==> src/rtl/store_drain_ctrl.sv <==
// ============================================================================
// Module      : store_drain_ctrl
// Description : Drains committed stores and AMOs, in program order, onto the
//               single dcache write port using a req/gnt handshake.
// Revision    : 1.0 - initial release
// ============================================================================
`default_nettype none

module store_drain_ctrl #(
  parameter int DEPTH  = 4,
  parameter int ADDR_W = 56,
  parameter int DATA_W = 64
) (
  input  logic                       clk_i,
  input  logic                       rst_ni,
  input  logic                       st_valid_i,
  output logic                       st_ready_o,
  input  logic [ADDR_W-1:0]          st_addr_i,
  input  logic [DATA_W-1:0]          st_data_i,
  input  logic [DATA_W/8-1:0]        st_be_i,
  input  logic                       amo_valid_i,
  output logic                       amo_ready_o,
  input  logic [ADDR_W-1:0]          amo_addr_i,
  input  logic [DATA_W-1:0]          amo_data_i,
  input  logic [3:0]                 amo_op_i,
  output logic                       amo_resp_valid_o,
  output logic [DATA_W-1:0]          amo_result_o,
  output logic                       dc_req_o,
  input  logic                       dc_gnt_i,
  output logic [ADDR_W-1:0]          dc_addr_o,
  output logic [DATA_W-1:0]          dc_data_o,
  output logic [DATA_W/8-1:0]        dc_be_o,
  output logic [3:0]                 dc_amo_op_o,
  input  logic                       dc_rvalid_i,
  input  logic [DATA_W-1:0]          dc_rdata_i,
  input  logic                       fence_i,
  output logic                       fence_done_o,
  output logic                       empty_o,
  output logic [$clog2(DEPTH):0]     count_o
);

  localparam int c_ptr_w = $clog2(DEPTH);
  localparam int c_cnt_w = c_ptr_w + 1;
  localparam int c_be_w  = DATA_W / 8;
  localparam logic [c_cnt_w-1:0] c_full = c_cnt_w'(DEPTH);

  typedef enum logic [1:0] {
    S_IDLE     = 2'd0,
    S_STORE    = 2'd1,
    S_AMO      = 2'd2,
    S_AMO_WAIT = 2'd3
  } state_t;

  state_t              r_state;
  logic [c_ptr_w-1:0]  r_wptr;
  logic [c_ptr_w-1:0]  r_rptr;
  logic [c_cnt_w-1:0]  r_count;
  logic [ADDR_W-1:0]   r_amo_addr;
  logic [DATA_W-1:0]   r_amo_data;
  logic [3:0]          r_amo_op;
  logic                r_resp_valid;
  logic [DATA_W-1:0]   r_result;

  logic [ADDR_W-1:0]   r_q_addr [DEPTH];
  logic [DATA_W-1:0]   r_q_data [DEPTH];
  logic [c_be_w-1:0]   r_q_be   [DEPTH];

  logic                w_full;
  logic                w_idle_empty;
  logic                w_push;
  logic                w_pop;
  logic                w_amo_acc;
  logic [c_cnt_w-1:0]  w_count_nxt;

  assign w_full       = (r_count == c_full);
  assign w_idle_empty = (r_state == S_IDLE) && (r_count == '0);

  // Reset forces every handshake output low, independent of stale state.
  assign st_ready_o       = rst_ni && !w_full && !fence_i;
  assign amo_ready_o      = rst_ni && w_idle_empty && amo_valid_i && !fence_i;
  assign dc_req_o         = rst_ni && ((r_state == S_STORE) || (r_state == S_AMO));
  assign amo_resp_valid_o = rst_ni && r_resp_valid;
  assign fence_done_o     = rst_ni && fence_i && w_idle_empty;
  assign empty_o          = w_idle_empty;
  assign count_o          = r_count;
  assign amo_result_o     = r_result;

  assign w_push    = st_valid_i && st_ready_o;
  assign w_pop     = (r_state == S_STORE) && dc_gnt_i;
  assign w_amo_acc = amo_ready_o;

  always_comb begin
    w_count_nxt = r_count;
    case ({w_push, w_pop})
      2'b10:   w_count_nxt = r_count + c_cnt_w'(1);
      2'b01:   w_count_nxt = r_count - c_cnt_w'(1);
      default: w_count_nxt = r_count;
    endcase
  end

  always_comb begin
    dc_addr_o   = r_q_addr[r_rptr];
    dc_data_o   = r_q_data[r_rptr];
    dc_be_o     = r_q_be[r_rptr];
    dc_amo_op_o = 4'd0;
    if (r_state == S_AMO) begin
      dc_addr_o   = r_amo_addr;
      dc_data_o   = r_amo_data;
      dc_be_o     = {c_be_w{1'b1}};
      dc_amo_op_o = r_amo_op;
    end
  end

  // Queue storage carries no reset; validity is tracked by the pointers.
  always_ff @(posedge clk_i) begin
    if (w_push) begin
      r_q_addr[r_wptr] <= st_addr_i;
      r_q_data[r_wptr] <= st_data_i;
      r_q_be[r_wptr]   <= st_be_i;
    end
  end

  always_ff @(posedge clk_i) begin
    if (!rst_ni) begin
      r_state      <= S_IDLE;
      r_wptr       <= '0;
      r_rptr       <= '0;
      r_count      <= '0;
      r_amo_addr   <= '0;
      r_amo_data   <= '0;
      r_amo_op     <= '0;
      r_resp_valid <= 1'b0;
      r_result     <= '0;
    end else begin
      r_resp_valid <= 1'b0;
      r_count      <= w_count_nxt;
      if (w_push) begin
        r_wptr <= r_wptr + c_ptr_w'(1);
      end
      if (w_pop) begin
        r_rptr <= r_rptr + c_ptr_w'(1);
      end

      case (r_state)
        S_IDLE: begin
          if (r_count != '0) begin
            r_state <= S_STORE;
          end else if (w_amo_acc) begin
            r_amo_addr <= amo_addr_i;
            r_amo_data <= amo_data_i;
            r_amo_op   <= amo_op_i;
            r_state    <= S_AMO;
          end else if (w_push) begin
            // Go straight to STORE so the request appears the cycle after the push.
            r_state <= S_STORE;
          end
        end
        S_STORE: begin
          if (dc_gnt_i && (w_count_nxt == '0)) begin
            r_state <= S_IDLE;
          end
        end
        S_AMO: begin
          if (dc_gnt_i) begin
            r_state <= S_AMO_WAIT;
          end
        end
        S_AMO_WAIT: begin
          if (dc_rvalid_i) begin
            r_resp_valid <= 1'b1;
            r_result     <= dc_rdata_i;
            r_state      <= S_IDLE;
          end
        end
        default: r_state <= S_IDLE;
      endcase
    end
  end

endmodule

`default_nettype wire

==> config.mk <==
export PLATFORM = asap7
export DESIGN_NAME = store_drain_ctrl
export DESIGN_NICKNAME = d
export VERILOG_FILES = /design/src/rtl/store_drain_ctrl.sv
export SDC_FILE = /design/constraint.sdc
export NUM_CORES = 1
export LEC_CHECK = 0
export BUFFER_PORTS_ARGS = -buffer_cell BUFx3_ASAP7_75t_R
export CORE_MARGIN = 1.2
export CORE_UTILIZATION = 50
export CORNER = TC
export DETAILED_ROUTE_END_ITERATION = 12
export GPL_TIMING_DRIVEN = 0
export PLACE_DENSITY = 0.84
export SKIP_CTS_REPAIR_TIMING = 1
export SLEW_MARGIN = 40
export SYNTH_ARGS = -nofsm -noshare
export SYNTH_HDL_FRONTEND = slang
export SYNTH_SLANG_ARGS = --single-unit
export TNS_END_PERCENT = 1
==> constraint.sdc <==
# times in ps, capacitances in fF
create_clock -name clk_i -period 255 [get_ports clk_i]
set_input_delay 25.5 -clock clk_i [delete_from_list [all_inputs] [get_ports clk_i]]
set_output_delay 25.5 -clock clk_i [all_outputs]
set_load 1 [all_outputs]
==> results.sh, run 1 <==
export IMPL_drtAntennaViolNets=0
export IMPL_setup_viol=837
export IMPL_post_drt_wl_per_cell_um=2.60
export IMPL_nets=5358
export IMPL_worstSetupStartpointType="flip-flop"
export IMPL_wirelength_mm=13.9
export IMPL_drc=0
export IMPL_drtPass1Iterations=5
export IMPL_ys_seq_area_share_pct=43.9
export IMPL_syn2layout_area_growth_pct=29.9
export IMPL_hold_violations=128
export IMPL_timing_fmax_mhz=2510
export IMPL_ys_warn_count=1
export IMPL_max_slew_margin_rel_pct=69.1
export IMPL_dieHeight_um=33.2
export IMPL_setup_ws_ps=-143
export IMPL_die_w_um=33.2
export IMPL_crit_arrival_ps=372
export IMPL_post_place_ws_ps=-108
export IMPL_ys_flop_type="DFFHQNx1"
export IMPL_dp_cells=4381
export IMPL_cp_required_ps=230
export IMPL_async_reset_ff_share_pct=0
export IMPL_reg2reg_from="count_o[1]"
export IMPL_port_buffers=526
export IMPL_critPathKind="reg2out"
export IMPL_maxCapViolCount=0
export IMPL_switchingPower_mw=3.66
export IMPL_leakage_nw=614
export IMPL_dieArea_mm2=0.00110
export IMPL_tns_ps=-70663
export IMPL_syn_area_um2=473
export IMPL_start_util_pct=50.5
export IMPL_first_iter_violations=857
export IMPL_synth_fp_nets=3895
export IMPL_pwr_share_clk_pct=20.8
export IMPL_cts_clk_slew_worst_paths_ps=22
export IMPL_synth_cells=3572
export IMPL_r2r_end="r_amo_addr[4]"
export IMPL_synth_cell_types=31
export IMPL_clock_latency_ps=102
export IMPL_antenna_cells=0
export IMPL_grt_use_total_pct=12.8
export IMPL_switching_share_pct=29.8
export IMPL_stdcell_count=5349
export IMPL_cts_inserted_buffers=40
export IMPL_whs_path_depth=4
export IMPL_vias_per_cell=7.32
export IMPL_combPwrFrac_pct=38.8
export IMPL_peakVddDrop_mv=8.47
export IMPL_cts_buffer_depth=3
export IMPL_failed_checks="hold timing, setup timing"
export IMPL_worstMarginPinSlew_ps=98.8
export IMPL_via_count=39100
export IMPL_rsz0062_at_grt="yes"
export IMPL_slew_violations=0
export IMPL_dp_hpwl_mm=8.96
export IMPL_root_buffer="BUFx8"
export IMPL_outcome="finished with violations"
export IMPL_r2r_cells=7
export IMPL_fin_skew_ps=14.2
export IMPL_critPathCaptureType="primary output"
export IMPL_report_power_total_mw=12.3
export IMPL_grt_max_degree=25
export IMPL_p_seq_share_pct=40.4
export IMPL_drive_gt1_share_pct=53.4
export IMPL_synth_seq_cells=712
export IMPL_avgSynthCellArea_um2=0.132
export IMPL_crit_fanout=10
export IMPL_grt_pass1_wl_mm=17.8
export IMPL_finalCritPeriodShare_pct=156
export IMPL_finalCriticalPeriod_ps=398
export IMPL_hold_class="in2reg"
export IMPL_pin_count=528
export IMPL_worst_r2r_setup_slack_ps=-102
export IMPL_clock_sinks=712
export IMPL_hp_start="amo_addr_i[9]"
export IMPL_min_to="r_amo_addr[9]"
export IMPL_power_density_mw_per_mm2=20000
export IMPL_grt_overflow=0
export IMPL_ctsHtreeMaxLevel=2
export IMPL_routabilityCongestion=0.600
export IMPL_cts_tree="built"
export IMPL_core_area_um2=936
export IMPL_placementRows=113
export IMPL_p_int_mw=8.64
export IMPL_grt_pass1_vias=30600
export IMPL_holdWs_ps=-12.5
## final cells by class
cell class	instances	area, um^2
inverter	338	14.9
multi-input combinational	2227	218
buffer	295	37.2
timing repair buffer	1421	111
clock inverter	7	0.700
tap	283	8.25
sequential	712	208
fill	4043	321
clock buffer	66	16.6
## logic make-up (layout without fill, tap and decap cells)
group	count (synthesis)	after routing	synth area share, %
DFF	712	712	43.9
xor gates and xnor gates	4	4	0.136
and+or+nand+nor	1006	1006	18.7
AOI/OAI and AO/OA	1217	1217	27.2
buffers and inverters	633	2127	10.1
## layer usage
| metal | wire, um | vias up | global-route usage [%] |
|---|---|---|---|
| M1 | - | 14800 | - |
| M2 | 4570 | 20700 | 28.9 |
| M3 | 6920 | 3106 | 25.4 |
| M4 | 1700 | 570 | 4.18 |
| M5 | 703 | 14 | 4.28 |
| M6 | 9 | 6 | 0 |
| M7 | 12 | - | 0 |
## critical path, stage by stage, from the launching register on
cell and delay (ps):
DFFHQNx1 53, BUFx6f 27, BUFx12f 25, BUFx6f 32
NAND2x1 13, OA211x2 27, INVx1 9, OA211x2 38
AOI21x1 16, BUFx3 21
## flip-flops by register name, summed over array words and instances, names as in the netlist, 3 cells and up, named ones only
signal	count
r_amo_op	4
r_amo_data	64
r_q_data	256
count_o	3
r_q_be	32
amo_result_o	64
r_q_addr	224
r_amo_addr	56
## how the worst max path moves through the flow
stage,start,end
floorplan,count_o[1],r_q_be[1][0]
global placement,r_state[1],dc_data_o[61]
detailed placement,r_state[1],dc_data_o[61]
CTS,r_state[1],dc_data_o[61]
global route,flip-flop,dc_addr_o[5]
finish,flip-flop,dc_addr_o[5]
## power by group through the flow
stage          sequential, mW  combinational (mW)  clock (mW)
2_1_floorplan            5.03                3.22           0
3_3_place_gp             5.07                4.35           0
3_5_place_dp             5.08                4.38           0
4_1_cts                  4.97                4.40        2.55
5_1_grt                  5.00                4.97        2.64
6_report                 4.97                4.78        2.56
## stage by stage
stage / util, % / area (um^2)
6_report: 65.7 / 615
4_1_cts: 58.3 / 546
3_3_place_gp: 56.5 / 529
2_1_floorplan: - / 474
3_5_place_dp: 56.5 / 529
5_1_grt: 65.7 / 615
## placed cells by master, fill, tap and decap left out, types with 4 or more instances in the layout
master	count
BUFx2	1006
DFFHQNx1	711
BUFx3	581
NOR2x1	518
OA211x2	448
INVx1	334
NAND2x1	326
AO21x1	318
AO21x2	315
AND2x2	127
AOI21x1	120
BUFx4f	60
BUFx12f	56
BUFx16f	36
BUFx6f	30
OR3x1	13
OA21x2	9
AND4x1	6
INVx3	5
AND3x1	5
BUFx8	5
AO211x2	4
XNOR2x2	4
OR4x1	4
BUFx10	4
BUFx24	4
## cells in the mapped netlist (2+ instances only)
| cell type | instances | area [um^2] |
|---|---|---|
| XNOR2x2 | 4 | 0.642 |
| NOR2x1 | 518 | 45.3 |
| AND4x1 | 6 | 0.612 |
| OA211x2 | 448 | 52.3 |
| BUFx6f | 10 | 1.46 |
| AOI21x1 | 120 | 14.0 |
| BUFx12f | 50 | 13.1 |
| NAND2x1 | 327 | 28.6 |
| BUFx4f | 6 | 0.700 |
| INVx1 | 335 | 14.7 |
| AO211x2 | 4 | 0.933 |
| OR4x1 | 4 | 0.408 |
| DFFHQNx1 | 712 | 208 |
| INVx2 | 2 | 0.117 |
| BUFx2 | 175 | 12.8 |
| NOR3x1 | 2 | 0.321 |
| AO21x2 | 315 | 32.1 |
| BUFx3 | 54 | 4.72 |
| AND2x2 | 127 | 11.1 |
| AND3x1 | 5 | 0.437 |
| AO21x1 | 318 | 27.8 |
| OA21x2 | 9 | 0.919 |
| OR3x1 | 13 | 1.14 |
Power figures use the tool's default switching activity.
==> run 2, diff against run 1 <==
--- a/config.mk
+++ b/config.mk
@@ -12,6 +12,7 @@
 export DETAILED_ROUTE_END_ITERATION = 12
 export GPL_TIMING_DRIVEN = 0
 export PLACE_DENSITY = 0.84
+export SETUP_SLACK_MARGIN = 30.0
 export SKIP_CTS_REPAIR_TIMING = 1
 export SLEW_MARGIN = 40
 export SYNTH_ARGS = -nofsm -noshare
==> run 2 against run 1 <==
- the flow still finishes with violations (hold timing, setup timing)
- power about the same
- utilization unchanged
- die area unchanged
- sequential share of layout area unchanged
- critical path depth unchanged
- cell area did not move
- setup slack better by 0.64 ps
- global-route usage unchanged
- sequential power is essentially flat
- first-iteration DRC count grew 0.93%
- final cell count unchanged
- clock power barely moved
==> results.sh, run 2 (synthesized netlist as in run 1, its figures left out) <==
export IMPL_outcome="finished with violations"
export IMPL_failed_checks="hold timing, setup timing"
export IMPL_grt_use_total_pct=12.8
export IMPL_cts_clk_slew_worst_paths_ps=19
export IMPL_clock_latency_ps=101
export IMPL_antenna_cells=0
export IMPL_hp_start="dc_rdata_i[5]"
export IMPL_worstMarginPinSlew_ps=93.7
export IMPL_grt_use_m2_pct=28.9
export IMPL_timing_fmax_mhz=2520
export IMPL_port_buffers=526
export IMPL_gr_usage_m3_pct=25.4
export IMPL_nets=5358
export IMPL_maxCapViolCount=0
export IMPL_pin_count=528
export IMPL_largest_register_ffs=256
export IMPL_critPathCaptureType="primary output"
export IMPL_ctsHtreeMaxLevel=2
export IMPL_rsz0062_at_grt="yes"
export IMPL_worst_r2r_setup_slack_ps=-98
export IMPL_placed_cell_area_um2=529
export IMPL_drc=0
export IMPL_r2r_cells=7
export IMPL_die_w_um=33.2
export IMPL_busiest_layer="M2"
export IMPL_setup_ws_ps=-142
export IMPL_tns_ps=-70960
export IMPL_critPathKind="reg2out"
export IMPL_grt_pass1_vias=30600
export IMPL_r2r_end="r_amo_addr[4]"
export IMPL_fin_skew_ps=13.3
export IMPL_dieHeight_um=33.2
export IMPL_reg2reg_from="count_o[1]"
export IMPL_cts_inserted_buffers=40
export IMPL_root_buffer="BUFx8"
export IMPL_cp_cell_sequence="BUFx6f > BUFx12f > BUFx6f > NAND2x1 > OA211x2 > INVx1 > OA211x2 > AOI21x1 > BUFx3"
export IMPL_hold_violations=129
export IMPL_start_util_pct=50.5
export IMPL_via_count=39300
export IMPL_dp_hpwl_mm=8.96
export IMPL_leakage_nw=614
export IMPL_drtPass1Iterations=6
export IMPL_stdcell_count=5349
export IMPL_layout_common_cells="BUFx2 (1,006), DFFHQNx1 (711), BUFx3 (581)"
export IMPL_vias_per_cell=7.35
export IMPL_dieArea_mm2=0.00110
export IMPL_holdWs_ps=-10.1
export IMPL_final_common_cell="BUFx2"
export IMPL_post_drt_wl_per_cell_um=2.61
export IMPL_largest_register="r_q_data"
export IMPL_clock_sinks=712
export IMPL_stdcell_area_um2=615
export IMPL_slowest_stage="DFFHQNx1"
export IMPL_core_area_um2=936
export IMPL_max_stage_delay_ps=53
export IMPL_wirelength_mm=14.0
export IMPL_crit_fanout=10
export IMPL_first_iter_violations=865
export IMPL_drive_gt1_share_pct=53.4
export IMPL_hold_class="in2reg"
export IMPL_drtAntennaViolNets=0
export IMPL_grt_overflow=0
export IMPL_setup_viol=837
export IMPL_dp_cells=4381
export IMPL_cts_buffer_depth=3
export IMPL_syn2layout_area_growth_pct=29.9
export IMPL_max_slew_margin_rel_pct=70.7
export IMPL_slew_violations=0
export IMPL_peakVddDrop_mv=8.49
export IMPL_routabilityCongestion=0.600
export IMPL_grt_pass1_wl_mm=17.8
export IMPL_cts_tree="built"
export IMPL_grt_m4_usage_pct=4.18
export IMPL_cp_required_ps=230
export IMPL_reg_top3="r_q_data: 256 flops, r_q_addr: 224 flops"
export IMPL_finalCritPeriodShare_pct=156
export IMPL_grt_max_degree=25
export IMPL_finalCriticalPeriod_ps=397
export IMPL_fill_cells=4044
export IMPL_crit_path_end="dc_addr_o[38]"
export IMPL_crit_arrival_ps=372
export IMPL_worstSetupStartpointType="flip-flop"
export IMPL_placementRows=113
export IMPL_power_density_mw_per_mm2=20000
==> run 2: worst min-delay path by stage <==
stage                             to  slack, ps  cells after the start
floorplan            r_q_addr[0][13]         34                      1
global placement     r_q_data[2][21]         53                      2
CTS                  r_q_data[2][24]        -59                      2
finish               amo_result_o[5]        -10                      4
global route        amo_result_o[40]        -15                      4
detailed placement   r_q_addr[2][22]         53                      2
==> run 2: cell type report <==
type	count	area (um^2)	share of cell area (%)
Clock buffer	66	16.6	2.70
Tap cell	283	8.25	1.34
Buffer	295	37.2	6.06
Sequential cell	712	208	33.8
Timing Repair Buffer	1421	111	18.1
Multi-Input combinational cell	2227	218	35.5
Clock inverter	7	0.700	0.114
Inverter	338	14.9	2.42
==> run 2: metrics by stage <==
step	utilization, %	setup WS, ps	power [mW]
3_3_place_gp	56.5	-108	9.42
6_report	65.7	-142	12.3
4_1_cts	58.3	-215	11.9
3_5_place_dp	56.5	-108	9.45
2_1_floorplan	-	-36.7	8.26
5_1_grt	65.7	-159	12.6
==> run 2: critical path: cells and delay by family (launching register included) <==
kind                   cells  cell delay [ps]
and+or+nand+nor            1               12
DFF                        1               53
AOI/OAI and AO/OA          3               81
buffers and inverters      5              114
==> run 2: routing by layer <==
layer  share of wire (%)  wire length, um
M2                    33             4560
M3                    50             7010
M4                    12             1730
M5                   4.8              670
M6                0.0072                1
M7                 0.064                9
==> run 2: power breakdown <==
part	switching (mW)	total (mW)	internal, mW	leakage [nW]
sequential	0.501	4.97	4.47	157
clock	1.19	2.56	1.37	26.3
combinational	1.97	4.78	2.81	430
==> run 3, diff against run 2 <==
--- a/config.mk
+++ b/config.mk
@@ -11,10 +11,11 @@
 export CORNER = TC
 export DETAILED_ROUTE_END_ITERATION = 12
 export GPL_TIMING_DRIVEN = 0
-export PLACE_DENSITY = 0.84
+export PLACE_DENSITY = 0.82
 export SETUP_SLACK_MARGIN = 30.0
 export SKIP_CTS_REPAIR_TIMING = 1
-export SLEW_MARGIN = 40
+export SKIP_LAST_GASP = 1
+export SLEW_MARGIN = 0
 export SYNTH_ARGS = -nofsm -noshare
 export SYNTH_HDL_FRONTEND = slang
 export SYNTH_SLANG_ARGS = --single-unit
==> constraint.sdc (replaced) <==
# times in ps, capacitances in fF
create_clock -name clk_i -period 390 [get_ports clk_i]
set_input_delay 39 -clock clk_i [delete_from_list [all_inputs] [get_ports clk_i]]
set_output_delay 39 -clock clk_i [all_outputs]
set_load 1 [all_outputs]
==> run 3 against run 2 <==
- the run ends with setup timing unresolved
- sequential power down 35%
- routed wire length shrank 3.0%
- register-to-register slack better by 120 ps
- clock skew down 1.1 ps
- critical path type unchanged
==> results.sh, run 3 (synthesized netlist as in run 1, its figures left out) <==
export IMPL_post_drt_wl_per_cell_um=2.53
export IMPL_core_area_um2=936
export IMPL_dp_hpwl_mm=8.86
export IMPL_pin_count=528
export IMPL_holdWs_ps=2.28
export IMPL_rsz0062_at_grt="yes"
export IMPL_syn2layout_area_growth_pct=29.9
export IMPL_maxCapViolCount=0
export IMPL_max_slew_margin_rel_pct=68.2
export IMPL_power_density_mw_per_mm2=13100
export IMPL_finalCriticalPeriod_ps=416
export IMPL_worstMarginPinSlew_ps=102
export IMPL_route_m3_wl_mm=6.77
export IMPL_cts_inserted_buffers=40
export IMPL_placed_cell_area_um2=527
export IMPL_start_util_pct=50.5
export IMPL_hp_start="st_data_i[11]"
export IMPL_hold_class="in2reg"
export IMPL_grt_use_total_pct=12.7
export IMPL_setup_viol=128
export IMPL_drtAntennaViolNets=0
export IMPL_cp_required_ps=351
export IMPL_timing_fmax_mhz=2400
export IMPL_via_count=38800
export IMPL_finalCritPeriodShare_pct=107
export IMPL_drc=0
export IMPL_final_common_cell="BUFx2"
export IMPL_port_buffers=526
export IMPL_m4_length_mm=1.56
export IMPL_setup_ws_ps=-26.2
export IMPL_ctsHtreeMaxLevel=2
export IMPL_leakage_nw=620
export IMPL_peakVddDrop_mv=5.40
export IMPL_wirelength_mm=13.6
export IMPL_placementRows=113
export IMPL_reg2reg_from="r_state[1]"
export IMPL_fin_skew_ps=12.1
export IMPL_grt_pass1_vias=30400
export IMPL_antenna_cells=0
export IMPL_dieArea_mm2=0.00110
export IMPL_slew_violations=0
export IMPL_dieHeight_um=33.2
export IMPL_cts_clk_slew_worst_paths_ps=24
export IMPL_cts_buffer_depth=3
export IMPL_clock_sinks=712
export IMPL_drive_gt1_share_pct=53.4
export IMPL_wl_m2_mm=4.64
export IMPL_reg_top3="r_q_data: 256 flops, r_q_addr: 224 flops"
export IMPL_crit_fanout=10
export IMPL_crit_arrival_ps=377
export IMPL_hold_violations=0
export IMPL_nets=5362
export IMPL_outcome="finished with violations"
export IMPL_grt_pass1_wl_mm=17.6
export IMPL_startpoint="r_state[1]"
export IMPL_worstSetupStartpointType="flip-flop"
export IMPL_critPathKind="reg2out"
export IMPL_die_w_um=33.2
export IMPL_vias_per_cell=7.25
export IMPL_routabilityCongestion=0.584
export IMPL_failed_checks="setup timing"
export IMPL_clock_latency_ps=100
export IMPL_first_iter_violations=865
export IMPL_cts_tree="built"
export IMPL_grt_overflow=0
export IMPL_layout_common_cells="BUFx2 (1,016), DFFHQNx1 (711), BUFx3 (602)"
export IMPL_grt_max_degree=25
export IMPL_largest_register="r_q_data"
export IMPL_stdcell_area_um2=615
export IMPL_root_buffer="BUFx8"
export IMPL_drtPass1Iterations=4
export IMPL_critPathCaptureType="primary output"
export IMPL_largest_register_ffs=256
-- run 3: cell types whose count changed in the layout (fill, tap and decap cells not counted), sizes merged --
| cell | delta |
|---|---|
| BUF | +2 |
| CKINVDC | +1 |
-- run 3: final timing paths --
kind	end	slack (ps)	cells past startpoint
worst min-delay path	r_q_data[3][11]	2	4
worst max register to register	r_amo_addr[48]	25	8
worst min register to register	r_q_addr[2][14]	70	2
worst max-delay path	dc_addr_o[43]	-26	7
-- run 3: per-layer routing --
metal  GRT usage, %  share of wire [%]  up-vias
M7                0                  0        -
M6                0             0.0074        0
M5             4.61                4.4        4
M4             3.53                 11      494
M3             24.8                 50     2867
M2             29.2                 34    20700
M1                -                  -    14800
-- run 3: stage by stage --
| step | setup WS, ps | cells | power (mW) | utilization, % | setup TNS, ps |
|---|---|---|---|---|---|
| after detailed placement | 22.7 | 4381 | 6.17 | 56.3 | 0 |
| after CTS | -89.2 | 4453 | 7.75 | 58.2 | -9151 |
| final | -26.2 | 5352 | 8.06 | 65.7 | -2179 |
| after floorplan | 94.0 | 3572 | 5.40 | - | 0 |
| after global placement | 24.0 | 4381 | 6.15 | 56.3 | 0 |
| after global routing | -35.3 | 5352 | 8.26 | 65.7 | -3726 |
-- run 3: report_power, final --
part | total [mW] | leakage [nW] | internal [mW] | switching (mW)
clock | 1.64 | 25.6 | 0.860 | 0.781
combinational | 3.17 | 437 | 1.88 | 1.29
sequential | 3.25 | 157 | 2.92 | 0.327
-- run 3: critical path, stage by stage, from the launching register on --
cell	delay, ps
DFFHQNx2	69
INVx2	22
NAND2x2	27
BUFx6f	34
BUFx2	33
OA211x2	47
AOI21x1	16
BUFx3	21
-- run 3: layout make-up --
class,count,area (um^2)
fill,4078,321
tap,283,8.25
inverter,338,14.9
clock buffer,64,16.0
timing repair buffer,1425,112
sequential,712,208
buffer,295,37.1
multi-input combinational,2227,218
clock inverter,8,1.04
